**src/rtl/oled_spi_arbiter.sv**
```systemverilog
// ---------------------------------------------------------------------------
// oled_spi_arbiter
//   Shares the single N-byte MOSI SPI buffer of the SSD1331 OLED interface
//   between two packet requesters (0 = command sequencer, 1 = pixel engine).
//   A winner is picked in IDLE, its packet is latched into the o_BUF_*
//   registers, the buffer load strobe is held for START_HOLD cycles, then the
//   arbiter waits for the buffer's end-of-transfer flag (or a timeout) and
//   finally enforces an idle gap of GAP_CYCLES before the next grant.
//
//   Configuration macro: OLED_ARB_RR_EN
//     defined   -> round-robin between simultaneous requests
//     undefined -> fixed priority, requester 0 always wins
//
//   Ports:
//     i_CLK, i_RST            system clock, async active-low reset
//     i_REQ[1:0]              request levels
//     i_DATA0/1, i_DC0/1,     per-requester packet bytes, D/C flags and
//     i_NT0/1                 byte count
//     o_GNT[1:0]              one-hot grant pulse
//     o_DONE[1:0]             completion pulse to the served requester
//     o_ERR                   timeout pulse
//     o_BUSY                  high whenever not IDLE
//     o_BUF_DATA/DC/NT        latched packet towards the buffer
//     o_BUF_START             buffer load strobe
//     i_BUF_DONE              buffer final-bit flag (SCK domain)
// ---------------------------------------------------------------------------
module oled_spi_arbiter #(
   parameter int WIDTH      = 8,
   parameter int N          = 8,
   parameter int START_HOLD = 20,
   parameter int GAP_CYCLES = 40,
   parameter int TIMEOUT    = 2000
) (
   input  logic                 i_CLK,
   input  logic                 i_RST,
   input  logic [1:0]           i_REQ,
   input  logic [WIDTH*N-1:0]   i_DATA0,
   input  logic [WIDTH*N-1:0]   i_DATA1,
   input  logic [N-1:0]         i_DC0,
   input  logic [N-1:0]         i_DC1,
   input  logic [4:0]           i_NT0,
   input  logic [4:0]           i_NT1,
   output logic [1:0]           o_GNT,
   output logic [1:0]           o_DONE,
   output logic                 o_ERR,
   output logic                 o_BUSY,
   output logic [WIDTH*N-1:0]   o_BUF_DATA,
   output logic [N-1:0]         o_BUF_DC,
   output logic [4:0]           o_BUF_NT,
   output logic                 o_BUF_START,
   input  logic                 i_BUF_DONE
);

   localparam int MAX_A = (TIMEOUT > GAP_CYCLES) ? TIMEOUT : GAP_CYCLES;
   localparam int MAX_C = (MAX_A > START_HOLD) ? MAX_A : START_HOLD;
   localparam int CNT_W = $clog2(MAX_C + 1);

   localparam logic [CNT_W-1:0] HOLD_LAST = CNT_W'(START_HOLD - 1);
   localparam logic [CNT_W-1:0] TO_LAST   = CNT_W'(TIMEOUT - 1);
   localparam logic [CNT_W-1:0] GAP_LAST  = CNT_W'(GAP_CYCLES - 1);

   localparam logic [2:0] S_IDLE  = 3'd0;
   localparam logic [2:0] S_GRANT = 3'd1;
   localparam logic [2:0] S_START = 3'd2;
   localparam logic [2:0] S_WAIT  = 3'd3;
   localparam logic [2:0] S_GAP   = 3'd4;

   // Counts above N are clamped so the buffer never shifts past its end.
   function automatic logic [4:0] clamp_nt(input logic [4:0] nt);
      if (nt > 5'(N)) begin
         return 5'(N);
      end else begin
         return nt;
      end
   endfunction

   logic [2:0]          state_q, state_d;
   logic [CNT_W-1:0]    cnt_q, cnt_d;
   logic                winner_q, winner_d;
   logic                win_s;
   logic [1:0]          gnt_q, gnt_d;
   logic [1:0]          done_q, done_d;
   logic                err_q, err_d;
   logic                busy_q, busy_d;
   logic                start_q, start_d;
   logic [WIDTH*N-1:0]  data_q, data_d;
   logic [N-1:0]        dc_q, dc_d;
   logic [4:0]          nt_q, nt_d;
   logic [2:0]          sync_q;
   logic                done_rise_s;

   // Stage 0/1 resynchronise the SCK-domain flag, stage 2 is the edge history.
   always_ff @(posedge i_CLK or negedge i_RST) begin
      if (!i_RST) begin
         sync_q <= 3'b000;
      end else begin
         sync_q <= {sync_q[1:0], i_BUF_DONE};
      end
   end

   assign done_rise_s = sync_q[1] & ~sync_q[2];

`ifdef OLED_ARB_RR_EN
   logic last_q;

   // Remember the last served requester; reset value lets requester 0 win first.
   always_ff @(posedge i_CLK or negedge i_RST) begin
      if (!i_RST) begin
         last_q <= 1'b1;
      end else if ((state_q == S_IDLE) && (i_REQ != 2'b00)) begin
         last_q <= win_s;
      end else begin
         last_q <= last_q;
      end
   end

   // Round-robin winner: on a tie the requester not served last wins.
   always_comb begin
      if (i_REQ == 2'b11) begin
         win_s = ~last_q;
      end else if (i_REQ[0]) begin
         win_s = 1'b0;
      end else begin
         win_s = 1'b1;
      end
   end
`else
   // Fixed priority winner: requester 0 always wins a tie.
   always_comb begin
      if (i_REQ[0]) begin
         win_s = 1'b0;
      end else begin
         win_s = 1'b1;
      end
   end
`endif

   // Next-state and registered-output computation.
   always_comb begin
      state_d  = state_q;
      cnt_d    = cnt_q;
      winner_d = winner_q;
      gnt_d    = 2'b00;
      done_d   = 2'b00;
      err_d    = 1'b0;
      start_d  = 1'b0;
      data_d   = data_q;
      dc_d     = dc_q;
      nt_d     = nt_q;
      case (state_q)
         S_IDLE: begin
            if (i_REQ != 2'b00) begin
               state_d  = S_GRANT;
               cnt_d    = '0;
               winner_d = win_s;
               gnt_d    = win_s ? 2'b10 : 2'b01;
               data_d   = win_s ? i_DATA1 : i_DATA0;
               dc_d     = win_s ? i_DC1 : i_DC0;
               nt_d     = clamp_nt(win_s ? i_NT1 : i_NT0);
            end else begin
               state_d = S_IDLE;
            end
         end
         S_GRANT: begin
            cnt_d = '0;
            if (nt_q == 5'd0) begin
               // Empty packet: complete immediately without touching the buffer.
               done_d[winner_q] = 1'b1;
               state_d          = S_GAP;
            end else begin
               start_d = 1'b1;
               state_d = S_START;
            end
         end
         S_START: begin
            if (cnt_q == HOLD_LAST) begin
               cnt_d   = '0;
               state_d = S_WAIT;
            end else begin
               cnt_d   = cnt_q + CNT_W'(1);
               start_d = 1'b1;
            end
         end
         S_WAIT: begin
            if (done_rise_s) begin
               done_d[winner_q] = 1'b1;
               cnt_d            = '0;
               state_d          = S_GAP;
            end else if (cnt_q == TO_LAST) begin
               err_d   = 1'b1;
               cnt_d   = '0;
               state_d = S_GAP;
            end else begin
               cnt_d = cnt_q + CNT_W'(1);
            end
         end
         S_GAP: begin
            if (cnt_q == GAP_LAST) begin
               cnt_d   = '0;
               state_d = S_IDLE;
            end else begin
               cnt_d = cnt_q + CNT_W'(1);
            end
         end
         default: begin
            cnt_d   = '0;
            state_d = S_IDLE;
         end
      endcase
      busy_d = (state_d != S_IDLE);
   end

   // State, counter and output registers; reset aborts any transfer silently.
   always_ff @(posedge i_CLK or negedge i_RST) begin
      if (!i_RST) begin
         state_q  <= S_IDLE;
         cnt_q    <= '0;
         winner_q <= 1'b0;
         gnt_q    <= 2'b00;
         done_q   <= 2'b00;
         err_q    <= 1'b0;
         busy_q   <= 1'b0;
         start_q  <= 1'b0;
         data_q   <= '0;
         dc_q     <= '0;
         nt_q     <= 5'd0;
      end else begin
         state_q  <= state_d;
         cnt_q    <= cnt_d;
         winner_q <= winner_d;
         gnt_q    <= gnt_d;
         done_q   <= done_d;
         err_q    <= err_d;
         busy_q   <= busy_d;
         start_q  <= start_d;
         data_q   <= data_d;
         dc_q     <= dc_d;
         nt_q     <= nt_d;
      end
   end

   assign o_GNT       = gnt_q;
   assign o_DONE      = done_q;
   assign o_ERR       = err_q;
   assign o_BUSY      = busy_q;
   assign o_BUF_START = start_q;
   assign o_BUF_DATA  = data_q;
   assign o_BUF_DC    = dc_q;
   assign o_BUF_NT    = nt_q;

endmodule

```
**config.mk**
```make
export PLATFORM = asap7
export DESIGN_NAME = oled_spi_arbiter
export DESIGN_NICKNAME = d
export VERILOG_FILES = /design/src/rtl/oled_spi_arbiter.sv
export SDC_FILE = /design/constraint.sdc
export NUM_CORES = 1
export LEC_CHECK = 0
export BUFFER_PORTS_ARGS = -buffer_cell BUFx4_ASAP7_75t_R
export CORE_MARGIN = 2
export CORE_UTILIZATION = 47
export CORNER = TC
export CTS_CLUSTER_SIZE = 24
export DETAILED_ROUTE_END_ITERATION = 16
export GPL_ROUTABILITY_DRIVEN = 0
export GPL_TIMING_DRIVEN = 0
export PLACE_DENSITY = 0.75
export SLEW_MARGIN = 20
export SYNTH_ARGS = -nofsm -noshare
export SYNTH_HDL_FRONTEND = slang
export SYNTH_SLANG_ARGS = --single-unit
```
**constraint.sdc**
```tcl
# times in ps, capacitances in fF
create_clock -name i_CLK -period 880 [get_ports i_CLK]
set_input_delay 176 -clock i_CLK [delete_from_list [all_inputs] [get_ports i_CLK]]
set_output_delay 176 -clock i_CLK [all_outputs]
set_load 3 [all_outputs]
```
# Yosys cells after proc, flatten, opt, wreduce, memory -nomap -nowiden
# Index checks and enable logic that the tools add are counted.
[classes] addsub=1 n_lt_le_gt_ge=3 n_eq_ne=8 muxes=32 bitwise_logic=2 reduce_logical=6
[op_table] cell="2-to-1 mux 64 bit" n=1
[op_table] cell="2-to-1 mux 11 bit" n=5
[op_table] cell="case mux 11 bit (4 select lines)" n=1
[op_table] cell="2-to-1 mux 3 bit" n=5
[op_table] cell="case mux 3 bit (5 select lines)" n=1
[op_table] cell="adder 11 x 1 -> 11 bit, second input constant" n=1
[op_table] cell="== test 11 bit, second input constant" n=1
[op_table] cell="== test 11 x 5 -> 1 bit, second input constant" n=1
[op_table] cell="== test 11 x 6 -> 1 bit, second input constant" n=1
[op_table] cell="2-to-1 mux 2 bit" n=5
[op_table] cell="2-to-1 mux 5 bit" n=2
[op_table] cell="2-to-1 mux 1 bit" n=8
[op_table] cell="2-to-1 mux 8 bit" n=1
[op_table] cell="== test 3 x 2 -> 1 bit, second input constant" n=2
[op_table] cell="greater-than comparator 5 x 4 -> 1 bit, second input constant" n=1
[op_table] cell="zero test 5 bit" n=1
[op_table] cell="case mux 2 bit (2 select lines)" n=1
[op_table] cell="== test 3 x 1 -> 1 bit, second input constant" n=1
[op_table] cell="== test 3 bit, second input constant" n=1
[op_table] cell="zero test 3 bit" n=1
[op_table] cell="nonzero test 3 bit" n=1
[op_table] cell="less-than comparator 1 x 2 -> 1 bit, second input constant" n=1
[op_table] cell="!= test 2 bit, second input constant" n=1
[op_table] cell="case mux 1 bit (2 select lines)" n=1
[op_table] cell="7 further kinds" n=7
[totals] regBits=102 inputBits=159 output_inout_bits=84 word_cells=64

# Longest topological paths before layout
# Gate-level depths: netlist of run 1.
[depth] ltp_word=6 depth_mapped=7 depth_no_buf=5

# Worst setup path before layout of run 1
# Ideal clock, no wire load.
[synth_timing] path_kind="input to register" startpoint="input i_REQ[0]" endpoint="register cnt_q[10]" arrival_ps=367.6 t_required_ps=861.3 path_slack_ps=493.7 path_stages=7 path_buffers=2 path_cell_list="BUFx2 -> NOR2x1 -> AO21x1 -> BUFx2 -> OR4x1 -> XOR2x2 -> AND2x2"
[synth_via] elab_chain_len=2
[synth_rtl] element="start, declared" line_no="36" rtl="input logic [1:0] i_REQ,"
[synth_rtl] element="nonzero test 2 bit" line_no="152" rtl="if (i_REQ != 2'b00) begin"
[synth_rtl] element="!= test 2 bit (no line)"
[synth_rtl] element="end signal, assigned" line_no="229" rtl="cnt_q <= cnt_d;"
[synth_rtl] element="end, declared" line_no="78" rtl="logic [CNT_W-1:0] cnt_q, cnt_d;"
# No other way between the ends.
# A chain may end at the register's enable or synchronous reset.

# Worst setup path after layout of run 1
[layout_timing] startpoint="register nt_q[1] (netlist: o_BUF_NT[1])" endpoint="output o_BUF_NT[1]"
[layout_rtl] element="start, declared" line_no="88" rtl="logic [4:0] nt_q, nt_d;"
[layout_rtl] element="start signal, assigned" line_no="238" rtl="nt_q <= nt_d;"
[layout_rtl] element="end, declared" line_no="49" rtl="output logic [4:0] o_BUF_NT,"
# No word-level cell between the ends.

==> results of run 1 <==
cell families after synthesis:
group / synth area share
XOR/XNOR: 0.00198
other: 0.00108
AO/OA/AOI/OAI: 0.243
buffers and inverters: 0.127
flip-flops: 0.473
AND/OR/NAND/NOR: 0.153
final cells by class:
| cell class | count | area (µm²) |
|---|---|---|
| fill | 933 | 49.7 |
| buffer | 39 | 3.00 |
| timing repair buffer | 243 | 25.6 |
| tie | 102 | 4.46 |
| inverter | 167 | 7.30 |
| clock buffer | 13 | 1.60 |
| sequential | 101 | 38.3 |
| multi-input combinational | 309 | 32.2 |
| clock inverter | 3 | 0.292 |
| tap | 94 | 2.74 |
power groups by stage:
stage	clock network [mW]	registers (mW)	logic [mW]
5_1_grt	0.0863	0.268	0.429
4_1_cts	0.0829	0.265	0.411
2_1_floorplan	0	0.263	0.261
6_report	0.0814	0.264	0.409
3_3_place_gp	0	0.268	0.406
3_5_place_dp	0	0.269	0.410
Yosys cell counts, drive strengths merged:
cell       count  area (µm²)
TIELO          1      0.0437
OR5            2       0.233
NAND3          1       0.160
AND2          11       0.962
XOR2           1       0.160
DFFASRHQN    101        38.3
AND4           4       0.408
AO21           8       0.700
INV          167        7.30
OR4            6       0.612
OA21           4       0.408
AO22           1       0.131
OAI22          3       0.437
OR3           13        1.14
NAND2         79        6.91
AND5           1       0.117
AND3          17        1.50
BUF           39        3.00
AOI21         77        8.98
NOR2           4       0.350
OA211         74        8.63
OAI21          3       0.350
TIEHI          1      0.0437
routing by layer:
metal | share of wire | routed length [µm] | track usage
M7 | 0 | 0 | 0
M2 | 0.33 | 764 | 0.183
M4 | 0.17 | 405 | 0.0730
M6 | 0 | 0 | 0
M5 | 0.070 | 162 | 0.0446
M3 | 0.43 | 993 | 0.166
worst paths after layout:
path	start	endpoint	depth (start not counted)
min in group asynchronous	i_RST	o_BUF_DATA[58]$_DFFE_PN0P_	1
max in group asynchronous	i_RST	sync_q[1]$_DFF_PN0_	3
min	sync_q[0]$_DFF_PN0_	sync_q[1]$_DFF_PN0_	1
max	o_BUF_NT[1]$_DFFE_PN0P_	o_BUF_NT[1]	2
max reg2reg	cnt_q[2]$_DFFE_PN0P_	cnt_q[7]$_DFFE_PN0P_	6
min reg2reg	sync_q[0]$_DFF_PN0_	sync_q[1]$_DFF_PN0_	1
cells in the final DEF (no fill, tap or decap), drive strengths merged, types with 6 or more instances in the layout:
cell type  count
OA211         74
DFFASRHQN    101
AO21           8
NAND2         79
OR4            6
AND3          17
INV          170
BUF          295
AOI21         77
OR3           13
TIEHI        101
AND2          11
sequential cells by signal, summed over array words and instances, names as in the netlist, 2 cells and up:
name        flops
o_BUF_DATA     64
cnt_q          11
o_BUF_DC        8
o_BUF_NT        4
state_q         3
sync_q          3
o_DONE          2
o_GNT           2
per-stage QoR:
| stage | hold slack, ps | power (mW) | cells |
|---|---|---|---|
| after global placement | 46.8 | 0.674 | 1052 |
| after CTS | 43.4 | 0.758 | 1068 |
| after detailed placement | 47.9 | 0.679 | 1052 |
| after floorplan | 46.6 | 0.523 | 718 |
| after global routing | 43.5 | 0.783 | 1071 |
| final | 42.8 | 0.755 | 1071 |
==> results.json, run 1 <==
{
  "outcome": "completed",
  "initial_core_util": 0.490,
  "pwr-share-clk": 0.108,
  "cts_made_buffers": 9,
  "routed_wirelength_mm": 2.33,
  "placed_cell_area_um2": 112,
  "crit_path_end_kind": "output pin",
  "viasPerCell": 6.28,
  "place_ws_ps": 460,
  "slowest_stage": "DFFASRHQNx1",
  "core_area_um2": 165,
  "relSlewSlack": 0.765,
  "max_stage_delay_ps": 74,
  "cts_root_buffer": "BUFx4",
  "diodes": 0,
  "cts_sinks": 101,
  "layout_setup_ws_ps": 521,
  "fp.dieW_um": 17.1,
  "globalRouteOverflowTotal": 0,
  "grt_pass1_wl_mm": 3.54,
  "internal-power_mw": 0.453,
  "yosys_warnings": 1,
  "finClkSkew_ps": 4.54,
  "cts_resized": 0,
  "peakVddDrop_uv": 1690,
  "drc": 0,
  "period_share": 0.407,
  "die-area_um2": 293,
  "ys_ff_latch": 101,
  "ioPinCount": 243,
  "postRouteAntennaNets": 0,
  "hold_viol": 0,
  "vias": 6730,
  "grt_max_degree": 102,
  "crit_path_cell_trace": "INVx1, BUFx4",
  "power.density_nw_per_um2": 6540,
  "swShare": 0.400,
  "synth.avg_cell_area_um2": 0.131,
  "p_leak_nw": 87.7,
  "rsz0062_at_grt": "false",
  "critical_path_buf_inv_count": 2,
  "fin_tns_setup_ps": 0,
  "setup_viol": 0,
  "hold_class": "flop to flop",
  "arrival_ps": 183,
  "track_usage": 0.0938,
  "drive_gt1_frac": 0.398,
  "worstPathMaxFanout": 3,
  "dieHeight_um": 17.1,
  "rows": 47,
  "final_area_um2": 115,
  "path_clk_slew_ps": 29,
  "crit_family": "flip-flops",
  "grt_pass1_vias": 6435,
  "max_cap_viol_count": 0,
  "rrSetupSlack_ps": 540,
  "yosysSeqAreaShare": 0.473,
  "ctsLongestPathBuffers": 2,
  "power.switching_mw": 0.302,
  "synth_area_um2": 80.9,
  "port_buffers": 240,
  "period_needed_ps": 359,
  "cp-start-kind": "flop",
  "worst_slew_pin_slew_ps": 75.3,
  "firstDrtPassIters": 4,
  "dpl.hpwl_mm": 1.95,
  "nNetsFinal": 1131,
  "cts_setup_buffers": 0,
  "required_ps": 704,
  "clkLatencyLatePin_ps": 66,
  "drv_slew": 0,
  "syn_inst": 618,
  "htreeDepth": 3,
  "max_freq_mhz": 2790,
  "ctsHoldBuffers": 0,
  "combPwrFrac": 0.542,
  "pwr-share-seq": 0.350,
  "syn_to_final_growth_pct": 42.8,
  "critPathKind": "flop to output pin",
  "tritoncts": "built",
  "finalCoreUtilization": 0.699,
  "drt_iter0_markers": 83,
  "synth.distinct_cells": 26,
  "wl_per_cell_um": 2.17
}
(Power assumes the default switching activity.)
==> inputs of run 2 (changes only) <==
CORE_UTILIZATION = 46   (was 47)
PLACE_DENSITY = 0.77   (was 0.75)
clock period = 310 ps   (was 880 ps; I/O delays follow)
==> run 2 against run 1 <==
Against the previous run:
- the run now ends with negative setup slack unresolved
- design area is 1.6% higher
- first-iteration DRC count increased by 22%
- flip-flop and latch count did not move
- clock skew decreased by 0.096 ps
- largest power group unchanged
- clock power increased to 2.9 times the previous value
- utilization shrank 1.2 points
- register-to-register slack worse by 550 ps
==> results.json, run 2 (synthesized netlist as in run 1, its figures left out) <==
{
  "period_needed_ps": 321,
  "core_area_um2": 171,
  "initial_core_util": 0.474,
  "postRouteAntennaNets": 0,
  "cts_made_buffers": 9,
  "layout_common_cells": "249 x BUFx4, 167 x INVx1, 101 x DFFASRHQNx1, 101 x TIEHIx1, 79 x NAND2x1",
  "largest_reg_flops": 64,
  "globalRouteOverflowTotal": 0,
  "htreeDepth": 3,
  "vias": 6737,
  "viasPerCell": 6.15,
  "final_area_um2": 117,
  "totalPowerFinal_mw": 2.18,
  "power.density_nw_per_um2": 18600,
  "period_share": 1.03,
  "ioPinCount": 243,
  "dieHeight_um": 17.3,
  "placed_cell_area_um2": 113,
  "port_buffers": 240,
  "nFillCells": 946,
  "dpl.hpwl_mm": 1.86,
  "hold_viol": 0,
  "drc": 0,
  "drt_iter0_markers": 101,
  "outcome": "complete, but fails checks",
  "fin_tns_setup_ps": -37.8,
  "violations": "negative setup slack",
  "crit_path_end_kind": "flop",
  "nNetsFinal": 1153,
  "path_clk_slew_ps": 30,
  "swShare": 0.393,
  "tritoncts": "built",
  "grt_max_degree": 102,
  "firstDrtPassIters": 4,
  "p_leak_nw": 91.2,
  "peakVddDrop_uv": 5620,
  "clkLatencyLatePin_ps": 66,
  "worstPathMaxFanout": 5,
  "drive_gt1_frac": 0.412,
  "cts_root_buffer": "BUFx4",
  "max_cap_viol_count": 0,
  "place_ws_ps": -17.0,
  "combPwrFrac": 0.550,
  "power.switching_mw": 0.856,
  "cts_sinks": 101,
  "reg2reg_to": "cnt_q[3]$_DFFE_PN0P_",
  "setup_viol": 7,
  "final_common_cell": "BUFx4",
  "timing.rr.start": "cnt_q[2]$_DFFE_PN0P_",
  "cp-start-kind": "flop",
  "hold_class": "input port to asynchronous set/reset pin",
  "required_ps": 370,
  "grt_pass1_wl_mm": 3.49,
  "finClkSkew_ps": 4.44,
  "critPathKind": "flop to flop",
  "worst_slew_pin_slew_ps": 90.9,
  "die-area_um2": 298,
  "routed_wirelength_mm": 2.33,
  "arrival_ps": 381,
  "relSlewSlack": 0.716,
  "pwr-share-clk": 0.109,
  "syn_to_final_growth_pct": 45.0,
  "max_freq_mhz": 3120,
  "track_usage": 0.0925,
  "critPathLaunch": "cnt_q[2]$_DFFE_PN0P_",
  "grt_pass1_vias": 6252,
  "drv_slew": 0,
  "internal-power_mw": 1.32,
  "rrSetupSlack_ps": -11,
  "rsz0062_at_grt": "true",
  "pwr-share-seq": 0.342,
  "worstRegToRegCells": 6,
  "ctsLongestPathBuffers": 2,
  "layout_setup_ws_ps": -10.7,
  "rows": 48,
  "hold_ws_ps": 15.9,
  "fp.dieW_um": 17.3,
  "diodes": 0,
  "wl_per_cell_um": 2.13
}
-- run 2: repair_timing --
action	CTS	global route
endpoints found under the hold margin	1	2
setup endpoints to repair	8	27
gates cloned	0	1
setup buffers	14	10
resized for setup	2	0
pin swaps	3	8
hold buffers	1	1
-- run 2: critical path: stages (launching register included) --
cell,delay (ps)
DFFASRHQNx1,71
OR4x1,48
OR5x1,57
AND3x4,34
OR4x1,44
BUFx6f,23
OA211x2,35
-- run 2: worst max-delay path by stage --
stage | end | slack (ps) | depth (start not counted)
6_report | cnt_q[3]$_DFFE_PN0P_ | -11 | 6
5_1_grt | cnt_q[3]$_DFFE_PN0P_ | -13 | 6
4_1_cts | cnt_q[3]$_DFFE_PN0P_ | -10 | 7
3_5_place_dp | cnt_q[7]$_DFFE_PN0P_ | -17 | 6
3_3_place_gp | cnt_q[7]$_DFFE_PN0P_ | -17 | 6
2_1_floorplan | cnt_q[7]$_DFFE_PN0P_ | -2 | 7
-- run 2: per-layer routing --
layer	wire, µm	share of wire	track usage
M7	0	0	0
M6	0	0	0
M5	183	0.079	0.0481
M4	396	0.17	0.0694
M3	992	0.43	0.163
M2	756	0.32	0.181
-- run 2: layout make-up --
class,count,area [µm²],area share
tie cells,102,4.46,0.0381
multi-input cells,309,32.3,0.276
flip-flops and latches,101,38.3,0.327
inverters,167,7.30,0.0623
well taps,96,2.80,0.0239
plain buffers,35,2.62,0.0224
clock inverters,1,0.102,0.000870
repair buffers,269,27.5,0.235
clock buffers,15,1.85,0.0158
-- run 2: power groups by stage --
stage,Combinational (mW),Sequential (mW),Clock (mW)
2_1_floorplan,0.740,0.745,0
3_3_place_gp,1.16,0.758,0
3_5_place_dp,1.17,0.761,0
4_1_cts,1.20,0.747,0.240
5_1_grt,1.26,0.755,0.252
6_report,1.20,0.744,0.237
-- run 2: through the flow --
stage          utilization  std cells
2_1_floorplan            -        718
3_3_place_gp         0.659       1054
3_5_place_dp         0.659       1054
4_1_cts              0.679       1084
5_1_grt              0.687       1095
6_report             0.687       1095
